### config.mk
export PLATFORM = asap7
export DESIGN_NAME = l2_bank_ctrl
export DESIGN_NICKNAME = d
export VERILOG_FILES = /design/src/rtl/l2_bank_pkg.sv /design/src/rtl/l2_bank_rr_arb.sv /design/src/rtl/l2_bank_ctrl.sv
export SDC_FILE = /design/constraint.sdc
export NUM_CORES = 1
export LEC_CHECK = 0
export BUFFER_PORTS_ARGS = -buffer_cell BUFx2_ASAP7_75t_R
export CAP_MARGIN = 20
export CORE_AREA = 2 2 31.9 32.1
export CORNER = WC
export CTS_BUF_LIST = BUFx2_ASAP7_75t_R
export DETAILED_ROUTE_END_ITERATION = 6
export DIE_AREA = 0 0 33.9 34.1
export SLEW_MARGIN = 30
export SYNTH_ARGS = -nofsm -noshare
export SYNTH_HDL_FRONTEND = slang
export SYNTH_SLANG_ARGS = --single-unit
### constraint.sdc
# times in ps, capacitances in fF
create_clock -name clk_i -period 1220 [get_ports clk_i]
set_clock_uncertainty 5 [all_clocks]
set_input_delay 0 -clock clk_i [delete_from_list [all_inputs] [get_ports clk_i]]
set_output_delay 0 -clock clk_i [all_outputs]
set_load 0.5 [all_outputs]
### src/rtl/l2_bank_pkg.sv
// L2 bank controller shared types: response tag, window map mode
// and the address decode helper.
package l2_bank_pkg;

  typedef enum logic [1:0] {
    INTERL,
    NONINTERL,
    MISS
  } map_mode_e;

  localparam int unsigned TagBankW = 8;

  typedef struct packed {
    logic                valid;
    logic [TagBankW-1:0] bank;
    logic                miss;
    logic                write;
  } resp_tag_t;

  typedef struct packed {
    map_mode_e   mode;
    logic [31:0] bank;
    logic [31:0] row;
  } dec_t;

  // Both windows span the whole memory; interleaved puts the
  // bank in the low word-index bits, contiguous in the high ones.
  function automatic dec_t l2_decode(
    input logic [63:0] addr,
    input logic [63:0] ibase,
    input logic [63:0] nbase,
    input int unsigned off_w,
    input int unsigned bank_w,
    input int unsigned row_w
  );
    logic [63:0] span;
    logic [63:0] w;
    dec_t        d;
    span   = 64'd1 << (off_w + bank_w + row_w);
    w      = '0;
    d.mode = MISS;
    d.bank = '0;
    d.row  = '0;
    if (addr >= ibase && (addr - ibase) < span) begin
      w      = (addr - ibase) >> off_w;
      d.mode = INTERL;
      d.bank = 32'(w & ((64'd1 << bank_w) - 64'd1));
      d.row  = 32'(w >> bank_w);
    end else if (addr >= nbase && (addr - nbase) < span) begin
      w      = (addr - nbase) >> off_w;
      d.mode = NONINTERL;
      d.bank = 32'(w >> row_w);
      d.row  = 32'(w & ((64'd1 << row_w) - 64'd1));
    end
    return d;
  endfunction

endpackage

### src/rtl/l2_bank_rr_arb.sv
// Per-bank round-robin arbiter with its own pointer register.
// Ports: clk_i, rst_i, req_i[NumPort] in; gnt_o[NumPort] one-hot out.
module l2_bank_rr_arb
  import l2_bank_pkg::*;
#(
  parameter int unsigned NumPort = 2
) (
  input  logic               clk_i,
  input  logic               rst_i,
  input  logic [NumPort-1:0] req_i,
  output logic [NumPort-1:0] gnt_o
);

  localparam int unsigned PtrW =
    (NumPort > 1) ? $clog2(NumPort) : 1;

  logic [PtrW-1:0] ptr_q, ptr_d;
  int unsigned     idx, win;
  logic            found;

  always_comb begin
    gnt_o = '0;
    found = 1'b0;
    win   = 0;
    idx   = 0;
    for (int unsigned k = 0; k < NumPort; k++) begin
      idx = (32'(ptr_q) + k) % NumPort;
      if (!found && req_i[idx]) begin
        found      = 1'b1;
        gnt_o[idx] = 1'b1;
        win        = idx;
      end
    end
    ptr_d = found ? PtrW'((win + 1) % NumPort) : ptr_q;
  end

  always_ff @(posedge clk_i) begin
    if (rst_i) ptr_q <= '0;
    else       ptr_q <= ptr_d;
  end

endmodule

### src/rtl/l2_bank_ctrl.sv
// Multi-port multi-bank L2 SRAM controller: dual-window decode,
// per-bank RR arbitration, fixed 1-cycle response.
// Ports: req/gnt/addr/we/be/wdata per port in, rvalid/rdata/err out;
// bank_req/we/be/addr/wdata out, bank_rdata/bank_ecc_err in.
// Option L2_BANK_SCRUB_EN adds a background scrubber and
// scrub_err_cnt_o (param ScrubPeriod).
module l2_bank_ctrl
  import l2_bank_pkg::*;
#(
  parameter int unsigned NumPort   = 2,
  parameter int unsigned NumBanks  = 4,
  parameter int unsigned BankWords = 4096,
  parameter int unsigned AddrWidth = 48,
  parameter int unsigned DataWidth = 64,
  parameter logic [AddrWidth-1:0] InterlBase    = 48'h7800_0000,
  parameter logic [AddrWidth-1:0] NonInterlBase = 48'h7802_0000,
`ifdef L2_BANK_SCRUB_EN
  parameter int unsigned ScrubPeriod = 1024,
`endif
  parameter int unsigned RowWidth  = $clog2(BankWords)
) (
  input  logic                           clk_i,
  input  logic                           rst_i,
  input  logic [NumPort-1:0]             req_i,
  output logic [NumPort-1:0]             gnt_o,
  input  logic [NumPort*AddrWidth-1:0]   addr_i,
  input  logic [NumPort-1:0]             we_i,
  input  logic [NumPort*DataWidth/8-1:0] be_i,
  input  logic [NumPort*DataWidth-1:0]   wdata_i,
  output logic [NumPort-1:0]             rvalid_o,
  output logic [NumPort*DataWidth-1:0]   rdata_o,
  output logic [NumPort-1:0]             err_o,
  output logic [NumBanks-1:0]            bank_req_o,
  output logic [NumBanks-1:0]            bank_we_o,
  output logic [NumBanks*DataWidth/8-1:0] bank_be_o,
  output logic [NumBanks*RowWidth-1:0]   bank_addr_o,
  output logic [NumBanks*DataWidth-1:0]  bank_wdata_o,
  input  logic [NumBanks*DataWidth-1:0]  bank_rdata_i,
  input  logic [NumBanks-1:0]            bank_ecc_err_i
`ifdef L2_BANK_SCRUB_EN
  ,
  output logic [15:0]                    scrub_err_cnt_o
`endif
);

  localparam int unsigned Bw       = DataWidth / 8;
  localparam int unsigned OffW     = $clog2(Bw);
  localparam int unsigned BankBits = $clog2(NumBanks);
  localparam int unsigned BankW    = (BankBits > 0) ? BankBits : 1;

  logic [BankW-1:0]    pbank [NumPort];
  logic [RowWidth-1:0] prow  [NumPort];
  logic [NumPort-1:0]  pmiss;
  logic [NumPort-1:0]  phit;
  logic [NumPort-1:0]  breq  [NumBanks];
  logic [NumPort-1:0]  bgnt  [NumBanks];
  resp_tag_t           tag_q [NumPort];
  resp_tag_t           tag_d [NumPort];
  logic [63:0]         a64;
  dec_t                dec;

  always_comb begin
    a64 = '0;
    dec = '0;
    for (int p = 0; p < NumPort; p++) begin
      a64 = '0;
      a64[AddrWidth-1:0] = addr_i[p*AddrWidth +: AddrWidth];
      dec = l2_decode(a64, 64'(InterlBase), 64'(NonInterlBase),
                      OffW, BankBits, RowWidth);
      pbank[p] = dec.bank[BankW-1:0];
      prow[p]  = dec.row[RowWidth-1:0];
      pmiss[p] = (dec.mode == MISS);
    end
  end

  always_comb begin
    for (int b = 0; b < NumBanks; b++)
      for (int p = 0; p < NumPort; p++)
        breq[b][p] = req_i[p] & ~pmiss[p] &
                     (32'(pbank[p]) == b);
  end

  for (genvar b = 0; b < NumBanks; b++) begin : g_arb
    l2_bank_rr_arb #(.NumPort(NumPort)) u_arb (
      .clk_i (clk_i),
      .rst_i (rst_i),
      .req_i (breq[b]),
      .gnt_o (bgnt[b])
    );
  end

  // Misses never touch a bank, so they are granted unconditionally.
  always_comb begin
    phit = '0;
    for (int p = 0; p < NumPort; p++) begin
      for (int b = 0; b < NumBanks; b++)
        phit[p] = phit[p] | bgnt[b][p];
      gnt_o[p] = ~rst_i & req_i[p] & (pmiss[p] | phit[p]);
    end
  end

`ifdef L2_BANK_SCRUB_EN
  localparam int unsigned PerW =
    (ScrubPeriod > 1) ? $clog2(ScrubPeriod) : 1;

  logic [PerW-1:0]     per_q, per_d;
  logic                pend_q, pend_d;
  logic [BankW-1:0]    sbank_q, sbank_d;
  logic [RowWidth-1:0] srow_q, srow_d;
  logic                chk_q, chk_d;
  logic [BankW-1:0]    cbank_q, cbank_d;
  logic [15:0]         cnt_q, cnt_d;
  logic                scrub_fire;

  // The scrubber only steals idle bank cycles; arbiters never see it.
  always_comb begin
    scrub_fire = pend_q & ~rst_i & ~(|breq[sbank_q]);
    per_d   = (per_q == PerW'(ScrubPeriod - 1)) ? '0 : per_q + 1'b1;
    pend_d  = pend_q;
    sbank_d = sbank_q;
    srow_d  = srow_q;
    if (scrub_fire) begin
      pend_d = 1'b0;
      if (sbank_q == BankW'(NumBanks - 1)) begin
        sbank_d = '0;
        srow_d  = srow_q + 1'b1;
      end else begin
        sbank_d = sbank_q + 1'b1;
      end
    end
    if (per_q == PerW'(ScrubPeriod - 1)) pend_d = 1'b1;
    chk_d   = scrub_fire;
    cbank_d = sbank_q;
    cnt_d   = cnt_q;
    if (chk_q && bank_ecc_err_i[cbank_q] && cnt_q != 16'hFFFF)
      cnt_d = cnt_q + 16'd1;
  end

  always_ff @(posedge clk_i) begin
    if (rst_i) begin
      per_q   <= '0;
      pend_q  <= 1'b0;
      sbank_q <= '0;
      srow_q  <= '0;
      chk_q   <= 1'b0;
      cbank_q <= '0;
      cnt_q   <= '0;
    end else begin
      per_q   <= per_d;
      pend_q  <= pend_d;
      sbank_q <= sbank_d;
      srow_q  <= srow_d;
      chk_q   <= chk_d;
      cbank_q <= cbank_d;
      cnt_q   <= cnt_d;
    end
  end

  assign scrub_err_cnt_o = cnt_q;
`endif

  always_comb begin
    bank_req_o   = '0;
    bank_we_o    = '0;
    bank_be_o    = '0;
    bank_addr_o  = '0;
    bank_wdata_o = '0;
    for (int b = 0; b < NumBanks; b++) begin
      for (int p = 0; p < NumPort; p++) begin
        if (bgnt[b][p] && !rst_i) begin
          bank_req_o[b] = 1'b1;
          bank_we_o[b]  = we_i[p];
          bank_be_o[b*Bw +: Bw] = be_i[p*Bw +: Bw];
          bank_addr_o[b*RowWidth +: RowWidth] = prow[p];
          bank_wdata_o[b*DataWidth +: DataWidth] =
            wdata_i[p*DataWidth +: DataWidth];
        end
      end
`ifdef L2_BANK_SCRUB_EN
      if (scrub_fire && 32'(sbank_q) == b) begin
        bank_req_o[b] = 1'b1;
        bank_be_o[b*Bw +: Bw] = '1;
        bank_addr_o[b*RowWidth +: RowWidth] = srow_q;
      end
`endif
    end
  end

  always_comb begin
    for (int p = 0; p < NumPort; p++)
      tag_d[p] = '{valid: gnt_o[p],
                   bank:  TagBankW'(pbank[p]),
                   miss:  pmiss[p],
                   write: we_i[p]};
  end

  always_ff @(posedge clk_i) begin
    for (int p = 0; p < NumPort; p++) begin
      if (rst_i) tag_q[p] <= '0;
      else       tag_q[p] <= tag_d[p];
    end
  end

  // Gating with rst_i drops a response whose grant preceded reset.
  always_comb begin
    rvalid_o = '0;
    rdata_o  = '0;
    err_o    = '0;
    for (int p = 0; p < NumPort; p++) begin
      rvalid_o[p] = tag_q[p].valid & ~rst_i;
      if (rvalid_o[p]) begin
        if (tag_q[p].miss) begin
          err_o[p] = 1'b1;
        end else if (!tag_q[p].write) begin
          rdata_o[p*DataWidth +: DataWidth] =
            bank_rdata_i[32'(tag_q[p].bank)*DataWidth +: DataWidth];
          err_o[p] = bank_ecc_err_i[tag_q[p].bank];
        end
      end
    end
  end

endmodule

==> flow_metrics.tcl, run 1 <==
set metrics [dict create \
    async_flop_share_pct 0 \
    gp_congestion 0.6647 \
    setup_viol 0 \
    end_kind "output pin" \
    die_h_um 34.10 \
    post-place-ws_ps 339.9 \
    crit_fanout 52 \
    hpwlAfterDp_um 9442 \
    crit_slowest_cell "BUFx5" \
    dr.pass1.iters 4 \
    grt_pass1_vias 20301 \
    ctsRootBufferMaster "BUFx2" \
    cap_violations 0 \
    fp.coreArea_um2 885.3 \
    num_antenna_cells 0 \
    vias 24023 \
    groute.usage.overall_pct 11.03 \
    outcome "finished, final reports clean" \
    yosys.area.top_type "AO22x1" \
    die_area_um2 1156 \
    cts_htree_levels 1 \
    post-route-min-period_ps 896.3 \
    route.detailed.drc 0 \
    cts_setup_buffers 0 \
    rows 110 \
    clk_pin_slew_ps 44 \
    grt_pass1_wl_um 15110 \
    powerDensity_nw_per_um2 357.1 \
    post_cts_resized 0 \
    start_util_pct 22.12 \
    drive_gt1_share_pct 64.28 \
    cts.sinks 14 \
    fin_nets 3175 \
    cts_made_buffers 3 \
    grt_max_degree 120 \
    ys_ff_latch 14 \
    grt-ovfl-total 0 \
    crit_family "simple AND/OR/NAND/NOR gates" \
    syn_avg_cell_area_um2 0.09533 \
    antenna_left 0 \
    fill_cells 4411 \
    rsz0062_at_grt "no" \
    drt-initial-drc-count 738 \
    synth_top_cells_by_count "366 x BUFx2, 311 x AND2x2, 264 x OA211x2" \
    vias_per_cell 8.160 \
    crit_buf_inv 3 \
    ys.warnings.count 1 \
    cts_hold_buffers 9 \
    synth_nets 2560 \
    cp.required_ps 1215 \
    final_util_pct 28.37 \
    fin_ws_ps 323.7 \
    p_leak_nw 3884 \
    slew_viol_final 0 \
    path_class "in2out" \
    post-route-period-util_pct 73.47 \
    portBuffers 977 \
    holdCritPathClass "in2reg" \
    areaGrowthSynthToFinish_pct 28.27 \
    multiInputGateArea_um2 148.9 \
    fin_tns_setup_ps 0 \
    wl_um 11560 \
    path_cells "BUFx2 > OR4x1 > OR4x1 > OA21x2 > OR5x1 > OR5x1 > OA33x2 > OR3x2 > NOR2x2 > BUFx5 > AO32x1 > BUFx2" \
    syn_inst 2054 \
    worst_slew_pin_slew_ps 234.0 \
    regArea_um2 4.199 \
    ys_types 40 \
    ys_seq_area_share_pct 2.085 \
    cts_tree "done" \
    arrival_ps 891 \
    synth.top_cells.by_area "AO22x1 16%, OA211x2 16%, AND2x2 14%" \
    die_w_um 33.90 \
    yosysMostFrequentCell "BUFx2" \
    clockBufferDepth 2 \
    io_pins 984 \
    startpoint_type "input pin" \
    finalHoldViolations 0 \
    wl_per_cell_um 3.926 \
    cp_slowest_stage_delay_ps 118 \
    synth_top_area_share_pct 15.95 \
    relSlewSlack_pct 26.89 \
    ys.flop_type "DFFHQNx1" \
    clock.fmax_mhz 1116 \
    clk_latency_ps 65 \
    syn-cell-area_um2 195.8 \
    ir_worst_vdd_v 0.0001522 \
    hold_slack_ps 6.720 \
]
-- layer usage --
layer	global-route usage (%)	up-vias	wire (um)
M1	-	8424	-
M2	20.91	12355	3455
M3	18.26	2527	4438
M4	9.167	709	2309
M5	6.816	8	1346
M6	0	0	9
M7	0	-	0
-- power by group --
| part | internal (mW) | switching [mW] | leakage [nW] |
|---|---|---|---|
| registers | 0.0107 | 0.000192 | 41.4 |
| logic | 0.0386 | 0.0303 | 3840 |
| clock network | 0.00215 | 0.00384 | 3.54 |
| total | 0.0515 | 0.0343 | 3880 |
-- path summary, 6_finish.rpt --
check | startpoint | slack [ps] | end | cells after the start
min reg2reg | g_arb[3].u_arb.ptr_q | 83 | g_arb[3].u_arb.ptr_q | 1
min | req_i[0] | 7 | tag_q[0][4] | 3
max reg2reg | g_arb[0].u_arb.ptr_q | 871 | tag_q[1][4] | 6
max | addr_i[18] | 324 | bank_wdata_o[104] | 12
-- metrics by stage --
stage          std cells  power (mW)  instance area (um2)
6_report            2944     0.08970                251.2
4_1_cts             2925     0.08885                246.4
5_1_grt             2944     0.09363                251.2
3_5_place_dp        2912     0.08214                245.5
3_3_place_gp        2908     0.08168                244.9
2_1_floorplan       2054     0.04835                195.8
-- state kept, by name, indices dropped and copies added (netlist names) --
name,flops
tag_q,10
g_arb.u_arb.ptr_q,4
-- cell usage in the layout, fill, tap and decap left out, types with 3 or more instances in the layout --
cell type	n
BUFx12f	8
OA211x2	264
AO22x1	238
AO22x2	40
AOI21x1	5
NOR2x1	18
BUFx6f	7
OR4x1	14
BUFx3	9
DFFHQNx3	4
BUFx16f	6
BUFx5	5
AND2x2	311
NOR3x1	11
AND3x1	8
INVx1	220
AOI211x1	5
OR3x1	25
BUFx4f	3
DFFHQNx1	10
OA21x2	19
AO21x1	138
NAND2x1	143
BUFx2	1000
AO32x1	88
INVx3	3
OR5x1	10
OAI21x1	9
OA33x2	3
AND4x1	5
OR2x2	14
OA31x2	4
-- tightest hold or removal path, cell delays in order --
cell and delay (ps):
BUFx2 31, INVx1 42, AOI211x1 28
-- cells by family after synthesis --
logic type / count (synthesis) / synth area share, %
AO/OA/AOI/OAI: 820 / 49.66
buffers and inverters: 651 / 21.89
AND/OR/NAND/NOR: 565 / 26.04
flip-flops: 14 / 2.085
XOR/XNOR: 4 / 0.3276
-- final cells by class --
type | count | share of cell area (%)
Clock buffer | 3 | 0.08707
Clock inverter | 1 | 0.02322
Inverter | 224 | 3.953
Multi-Input combinational cell | 1389 | 59.27
Sequential cell | 14 | 1.672
Tap cell | 276 | 3.204
Timing Repair Buffer | 1037 | 31.79
Power figures use the tool's default switching activity.
==> run 2, diff against run 1 <==
Settings changed: ABC_AREA from default to 1, CORE_AREA 2 2 31.9 32.1 to 2 2 31.4 31.6, DIE_AREA 0 0 33.9 34.1 to 0 0 33.4 33.6.
Clock period 1220 ps to 775 ps, I/O delays scaled along.
==> run 2 against run 1 <==
  * Wire length up 2.0%
  * Largest cell class unchanged
  * Register-to-register slack worse by 410 ps
  * Synthesized cell count up 5.8%
  * Clock-buffer cell count unchanged
  * Via count up 5.2%
  * Worst setup slack worse by 280 ps
  * Design area up 11%
  * Utilization up 3.9 points
  * Critical path type unchanged
==> flow_metrics.tcl, run 2 <==
set metrics [dict create \
    total_power_mw 0.1374 \
    vias_per_cell 7.550 \
    clock.fmax_mhz 1373 \
    top_regs "tag_q: 10 flops, g_arb.u_arb.ptr_q: 4 flops" \
    post_cts_resized 0 \
    fp.coreArea_um2 862.9 \
    die_area_um2 1122 \
    num_antenna_cells 0 \
    min_path_cells 4 \
    final_util_pct 32.28 \
    synth.top_cells.by_area "OAI22x1 18%, AO21x1 17%, NAND2x1 10%" \
    reg2reg_from "g_arb[0].u_arb.ptr_q" \
    ctsRootBufferMaster "BUFx2" \
    grt_pass1_wl_um 15710 \
    ys_ff_latch 14 \
    ys.warnings.count 1 \
    r2r-end "tag_q[1][4]" \
    grt_pass1_vias 21866 \
    end_kind "output pin" \
    wl_per_cell_um 3.522 \
    hpwlAfterDp_um 10330 \
    clk_latency_ps 68 \
    power.switching_mw 0.06736 \
    combPwrFrac_pct 80.5 \
    worst_slew_pin_slew_ps 253.0 \
    ys_seq_area_share_pct 2.028 \
    dr.pass1.iters 4 \
    busiest_layer "M2" \
    portBuffers 977 \
    clockBufferDepth 2 \
    async_flop_share_pct 0 \
    hold_end "tag_q[0][3]" \
    synth_top_area_share_pct 18.39 \
    cts_made_buffers 3 \
    cts_tree "done" \
    netSwitchingFraction_pct 49.02 \
    die_h_um 33.60 \
    hp-start "addr_i[16]" \
    cts_hold_buffers 7 \
    holdCritPathClass "in2reg" \
    cts_setup_buffers 0 \
    p_leak_nw 4339 \
    cp.required_ps 770 \
    grt-ovfl-total 0 \
    ys_types 33 \
    synth_top_cells_by_count "436 x INVx1, 396 x AO21x1, 254 x OAI22x1" \
    fin_tns_setup_ps 0 \
    syn_avg_cell_area_um2 0.09262 \
    gp_congestion 0.6795 \
    post-route-period-util_pct 93.95 \
    cts.sinks 14 \
    clk_pin_slew_ps 43 \
    vias 25269 \
    rows 109 \
    use_m4_pct 9.259 \
    setup_viol 0 \
    path_class "in2out" \
    drt-initial-drc-count 474 \
    syn-cell-area_um2 201.4 \
    finalHoldViolations 0 \
    grtUsagem2_pct 22.38 \
    areaGrowthSynthToFinish_pct 38.36 \
    reg2reg_depth 6 \
    intPower_mw 0.06570 \
    io_pins 984 \
    yosysMostFrequentCell "INVx1" \
    final_cell_mix "1,027 x BUFx2, 432 x INVx1, 396 x AO21x1, 254 x OAI22x1, 239 x NAND2x1" \
    rsz0062_at_grt "no" \
    relSlewSlack_pct 20.93 \
    m3_usage_pct 21.57 \
    powerDensity_nw_per_um2 493.2 \
    cap_violations 0 \
    r2r_setup_slack_ps 460 \
    grt_max_degree 86 \
    route.detailed.drc 0 \
    cts_htree_levels 1 \
    arrival_ps 723 \
    groute.usage.overall_pct 11.81 \
    outcome "finished, final reports clean" \
    final_common_cell "BUFx2" \
    wl_um 11790 \
    ir_worst_vdd_v 0.0002134 \
    p_clk_share_pct 7.0 \
    syn_inst 2174 \
    ys.flop_type "DFFHQNx1" \
    startpoint_type "input pin" \
    top_register "tag_q" \
    fill_cells 4639 \
    start_util_pct 23.33 \
    die_w_um 33.40 \
    crit_fanout 17 \
    fin_nets 3581 \
    yosys.area.top_type "OAI22x1" \
    largest_reg_flops 10 \
    drive_gt1_share_pct 38.58 \
    antenna_left 0 \
    seq_power_share_pct 12.5 \
    slew_viol_final 0 \
    synth_nets 2680 \
    post-route-min-period_ps 728.1 \
]
## run 2: cell count changes after synthesis, moves of 160 or more
cell,change
OA211x2,-262
AND2x2,-261
AO21x1,+258
OAI22x1,+253
AO22x1,-236
BUFx2,-220
INVx1,+212
AOI21x1,+160
## run 2: worst max-delay path: stages
cell,delay (ps)
BUFx2,25
NOR2x1,25
AND2x2,45
INVx2,25
OAI21x1,71
AOI21x1,39
OAI21x1,28
NOR2x1,26
INVx1,19
NOR2x1,20
NAND2x1,32
AOI21x1,41
NAND3x1,52
AOI21x1,35
NAND2x1,27
BUFx6f,40
BUFx3,71
OAI22x1,46
BUFx2,42
## run 2: stage by stage
stage          cell area, um2  std cells  hold slack [ps]  setup slack [ps]
6_report                278.6       3347            6.443             46.89
3_5_place_dp            275.2       3328            46.20             53.35
2_1_floorplan           201.4       2174            12.89             148.1
5_1_grt                 278.6       3347            7.115             18.76
4_1_cts                 276.0       3339            6.670             53.23
3_3_place_gp            273.9       3322            45.55             56.34
## run 2: per-layer routing
layer | wire (um) | vias up
M1 | - | 9088
M4 | 2323 | 640
M2 | 3541 | 12907
M6 | 13 | 6
M3 | 4887 | 2616
M7 | 0 | -
M5 | 1021 | 12
## run 2: logic make-up (layout without fill, tap and decap cells)
family	Yosys count	after routing	synth area share, %
XOR/XNOR	6	6	0.4779
AND/OR/NAND/NOR	529	529	24.62
AO/OA/AOI/OAI	993	993	55.41
flip-flops	14	14	2.028
buffers and inverters	632	1532	17.47
## run 2: how the worst max path moves through the flow
stage,end,from,slack (ps),cells after the start
2_1_floorplan,g_arb[1].u_arb.ptr_q,addr_i[77],148,16
3_3_place_gp,bank_wdata_o[166],addr_i[77],56,17
3_5_place_dp,bank_wdata_o[166],addr_i[77],53,17
4_1_cts,bank_wdata_o[166],addr_i[77],53,17
5_1_grt,bank_wdata_o[166],addr_i[30],19,19
6_report,bank_wdata_o[166],addr_i[24],47,19
## run 2: final cells by class
class / count / area, um2 / area share (%)
multi-input cells: 1528 / 162.1 / 58.18
clock inverters: 1 / 0.05832 / 0.02093
well taps: 273 / 7.961 / 2.857
clock buffers: 3 / 0.2187 / 0.07850
inverters: 440 / 19.45 / 6.981
repair buffers: 1088 / 84.67 / 30.39
flip-flops and latches: 14 / 4.141 / 1.486
## run 2: power groups by stage
stage / combinational [mW] / sequential (mW) / clock, mW
floorplan: 0.0528 / 0.0178 / 0
global placement: 0.108 / 0.0178 / 0
detailed placement: 0.109 / 0.0178 / 0
CTS: 0.110 / 0.0172 / 0.0101
global route: 0.115 / 0.0172 / 0.0108
finish: 0.111 / 0.0172 / 0.00962
==> run 3, diff against run 2 <==
Settings changed: CELL_PAD_IN_SITES_DETAIL_PLACEMENT from default to 1, CELL_PAD_IN_SITES_GLOBAL_PLACEMENT from default to 2, CORE_AREA 2 2 31.4 31.6 to 2 2 32.4 32.6, DIE_AREA 0 0 33.4 33.6 to 0 0 34.4 34.6, PLACE_DENSITY_LB_ADDON from default to 0.1, SKIP_LAST_GASP from default to 1.
==> run 3 against run 2 <==
  * Maximum frequency down 1.7%
  * Sequential share of layout area is essentially flat
  * Die area rose by 6.1%
  * First-iteration DRC count fell by 35%
  * Worst setup slack worse by 12 ps
  * Via count decreased by 1.9%
  * Cell count up 0.24%
  * Wire length grew 11%
  * Critical endpoint is now bank_wdata_o[200]
==> flow_metrics.tcl, run 3 (synthesis gave the netlist of run 2 again) <==
set metrics [dict create \
    outcome "finished, final reports clean" \
    rows 112 \
    end_kind "output pin" \
    wl_m2_um 4365 \
    dr.pass1.iters 4 \
    vias_per_cell 7.385 \
    path_cells "BUFx2 > AND4x2 > OAI21x1 > NAND2x2 > NOR2x1 > XOR2x2 > NOR2x2 > INVx2 > OAI21x1 > NAND2x2 > NOR3x1 > OAI21x1 > INVx2 > NAND2x1 > BUFx5 > OAI22x1 > BUFx2" \
    r2r_setup_slack_ps 417 \
    fin_nets 3581 \
    fill_cells 6080 \
    die_area_um2 1190 \
    clockBufferDepth 2 \
    cap_violations 0 \
    clk_pin_slew_ps 43 \
    cts.sinks 14 \
    cts_made_buffers 3 \
    drive_gt1_share_pct 38.61 \
    cts_htree_levels 1 \
    top_regs "tag_q: 10 flops, g_arb.u_arb.ptr_q: 4 flops" \
    largest_reg_flops 10 \
    start_util_pct 21.94 \
    m3_length_um 5271 \
    r2r-end "tag_q[1][4]" \
    top_register "tag_q" \
    gp_congestion 0.6242 \
    cts_setup_buffers 0 \
    fin_cells 3355 \
    reg2reg_depth 6 \
    wl_per_cell_um 3.900 \
    clock.fmax_mhz 1351 \
    areaGrowthSynthToFinish_pct 38.73 \
    cp.required_ps 770 \
    post-route-min-period_ps 740.3 \
    ctsRootBufferMaster "BUFx2" \
    path_common_cell "OAI21x1" \
    route.detailed.drc 0 \
    fin_ws_ps 34.66 \
    hpwlAfterDp_um 11210 \
    cp_slowest_stage_delay_ps 83 \
    regArea_um2 4.141 \
    grt_pass1_vias 23309 \
    crit_buf_inv 5 \
    hold_end "tag_q[0][4]" \
    post-place-ws_ps 32.48 \
    portBuffers 977 \
    powerDensity_nw_per_um2 481.0 \
    antenna_left 0 \
    die_h_um 34.60 \
    grt-ovfl-total 0 \
    drt-initial-drc-count 308 \
    multiInputGateArea_um2 162.1 \
    cts_tree "done" \
    groute.usage.overall_pct 12.46 \
    hp-start "req_i[0]" \
    fp.coreArea_um2 917.7 \
    hold_slack_ps 3.015 \
    holdCritPathClass "in2reg" \
    startpoint_type "input pin" \
    num_antenna_cells 0 \
    grt_pass1_wl_um 17620 \
    arrival_ps 735 \
    final_cell_mix "1,020 x BUFx2, 431 x INVx1, 396 x AO21x1, 254 x OAI22x1, 239 x NAND2x1" \
    slew_viol_final 0 \
    reg2reg_from "g_arb[0].u_arb.ptr_q" \
    place_inst 3338 \
    p_leak_nw 4347 \
    fin_tns_setup_ps 0 \
    ir_worst_vdd_v 0.0002107 \
    crit_slowest_cell "BUFx5" \
    finalHoldViolations 0 \
    setup_viol 0 \
    clk_latency_ps 64 \
    vias 24778 \
    crit_fanout 28 \
    final_common_cell "BUFx2" \
    rsz0062_at_grt "no" \
    min_path_cells 4 \
    grt_max_degree 80 \
    io_pins 984 \
    worst_slew_pin_slew_ps 213.5 \
    relSlewSlack_pct 33.27 \
    die_w_um 34.40 \
    post-route-period-util_pct 95.53 \
    total_power_mw 0.1344 \
    crit_family "simple AND/OR/NAND/NOR gates" \
    wl_um 13080 \
    dr_wl_m4_um 2178 \
    path_class "in2out" \
]
-- run 3: cell count changes in the layout (fill, tap and decap cells not counted), moves of 2 or more --
cell	delta
BUFx10	-2
BUFx12f	+2
BUFx2	-7
BUFx4	+3
BUFx6f	+4
-- run 3: worst max path at each step --
stage | from | end | slack [ps] | depth (start not counted)
4_1_cts | addr_i[77] | bank_wdata_o[227] | 30 | 17
3_3_place_gp | addr_i[30] | bank_wdata_o[75] | 35 | 20
3_5_place_dp | addr_i[77] | bank_wdata_o[227] | 32 | 17
6_report | addr_i[77] | bank_wdata_o[200] | 35 | 17
2_1_floorplan | addr_i[77] | g_arb[1].u_arb.ptr_q | 148 | 16
5_1_grt | addr_i[77] | bank_wdata_o[245] | 0.1 | 17
-- run 3: metrics by stage --
step | instance area, um2 | util (%)
2_1_floorplan | 201.4 | -
3_3_place_gp | 273.7 | 29.82
3_5_place_dp | 276.8 | 30.16
4_1_cts | 277.5 | 30.24
5_1_grt | 279.3 | 30.44
6_report | 279.3 | 30.44
-- run 3: cell type report --
class                           instances  share of cell area [%]
Clock buffer                            3                 0.07829
Multi-Input combinational cell       1528                   58.03
Sequential cell                        14                   1.482
Timing Repair Buffer                 1088                   30.49
Clock inverter                          1                 0.02088
Inverter                              440                   6.968
Tap cell                              281                   2.933
-- run 3: timing repair --
action | in CTS | in global routing
endpoints found under the setup margin | 0 | 40
hold endpoints to repair | 8 | 0
hold buffers | 6 | 0
resized for setup | 0 | 4
-- run 3: report_power, final --
group / switching, mW / leakage [nW] / internal (mW)
logic: 0.0588 / 4300 / 0.0452
clock network: 0.00555 / 3.54 / 0.00337
registers: 0.000161 / 39.6 / 0.0169
-- run 3: per-layer routing --
metal	share of wire, %	global-route usage (%)
M2	33	23.66
M3	40	21.92
M4	17	9.999
M5	9.6	6.335
M6	0.076	0.05589
M7	0	0
-- run 3: worst reg2reg max path: cells and delay by family (launching register included) --
family | cells | stage delay [ps]
buffers and inverters | 2 | 122
flip-flops | 1 | 81
AND/OR/NAND/NOR | 2 | 74
AO/OA/AOI/OAI | 2 | 51
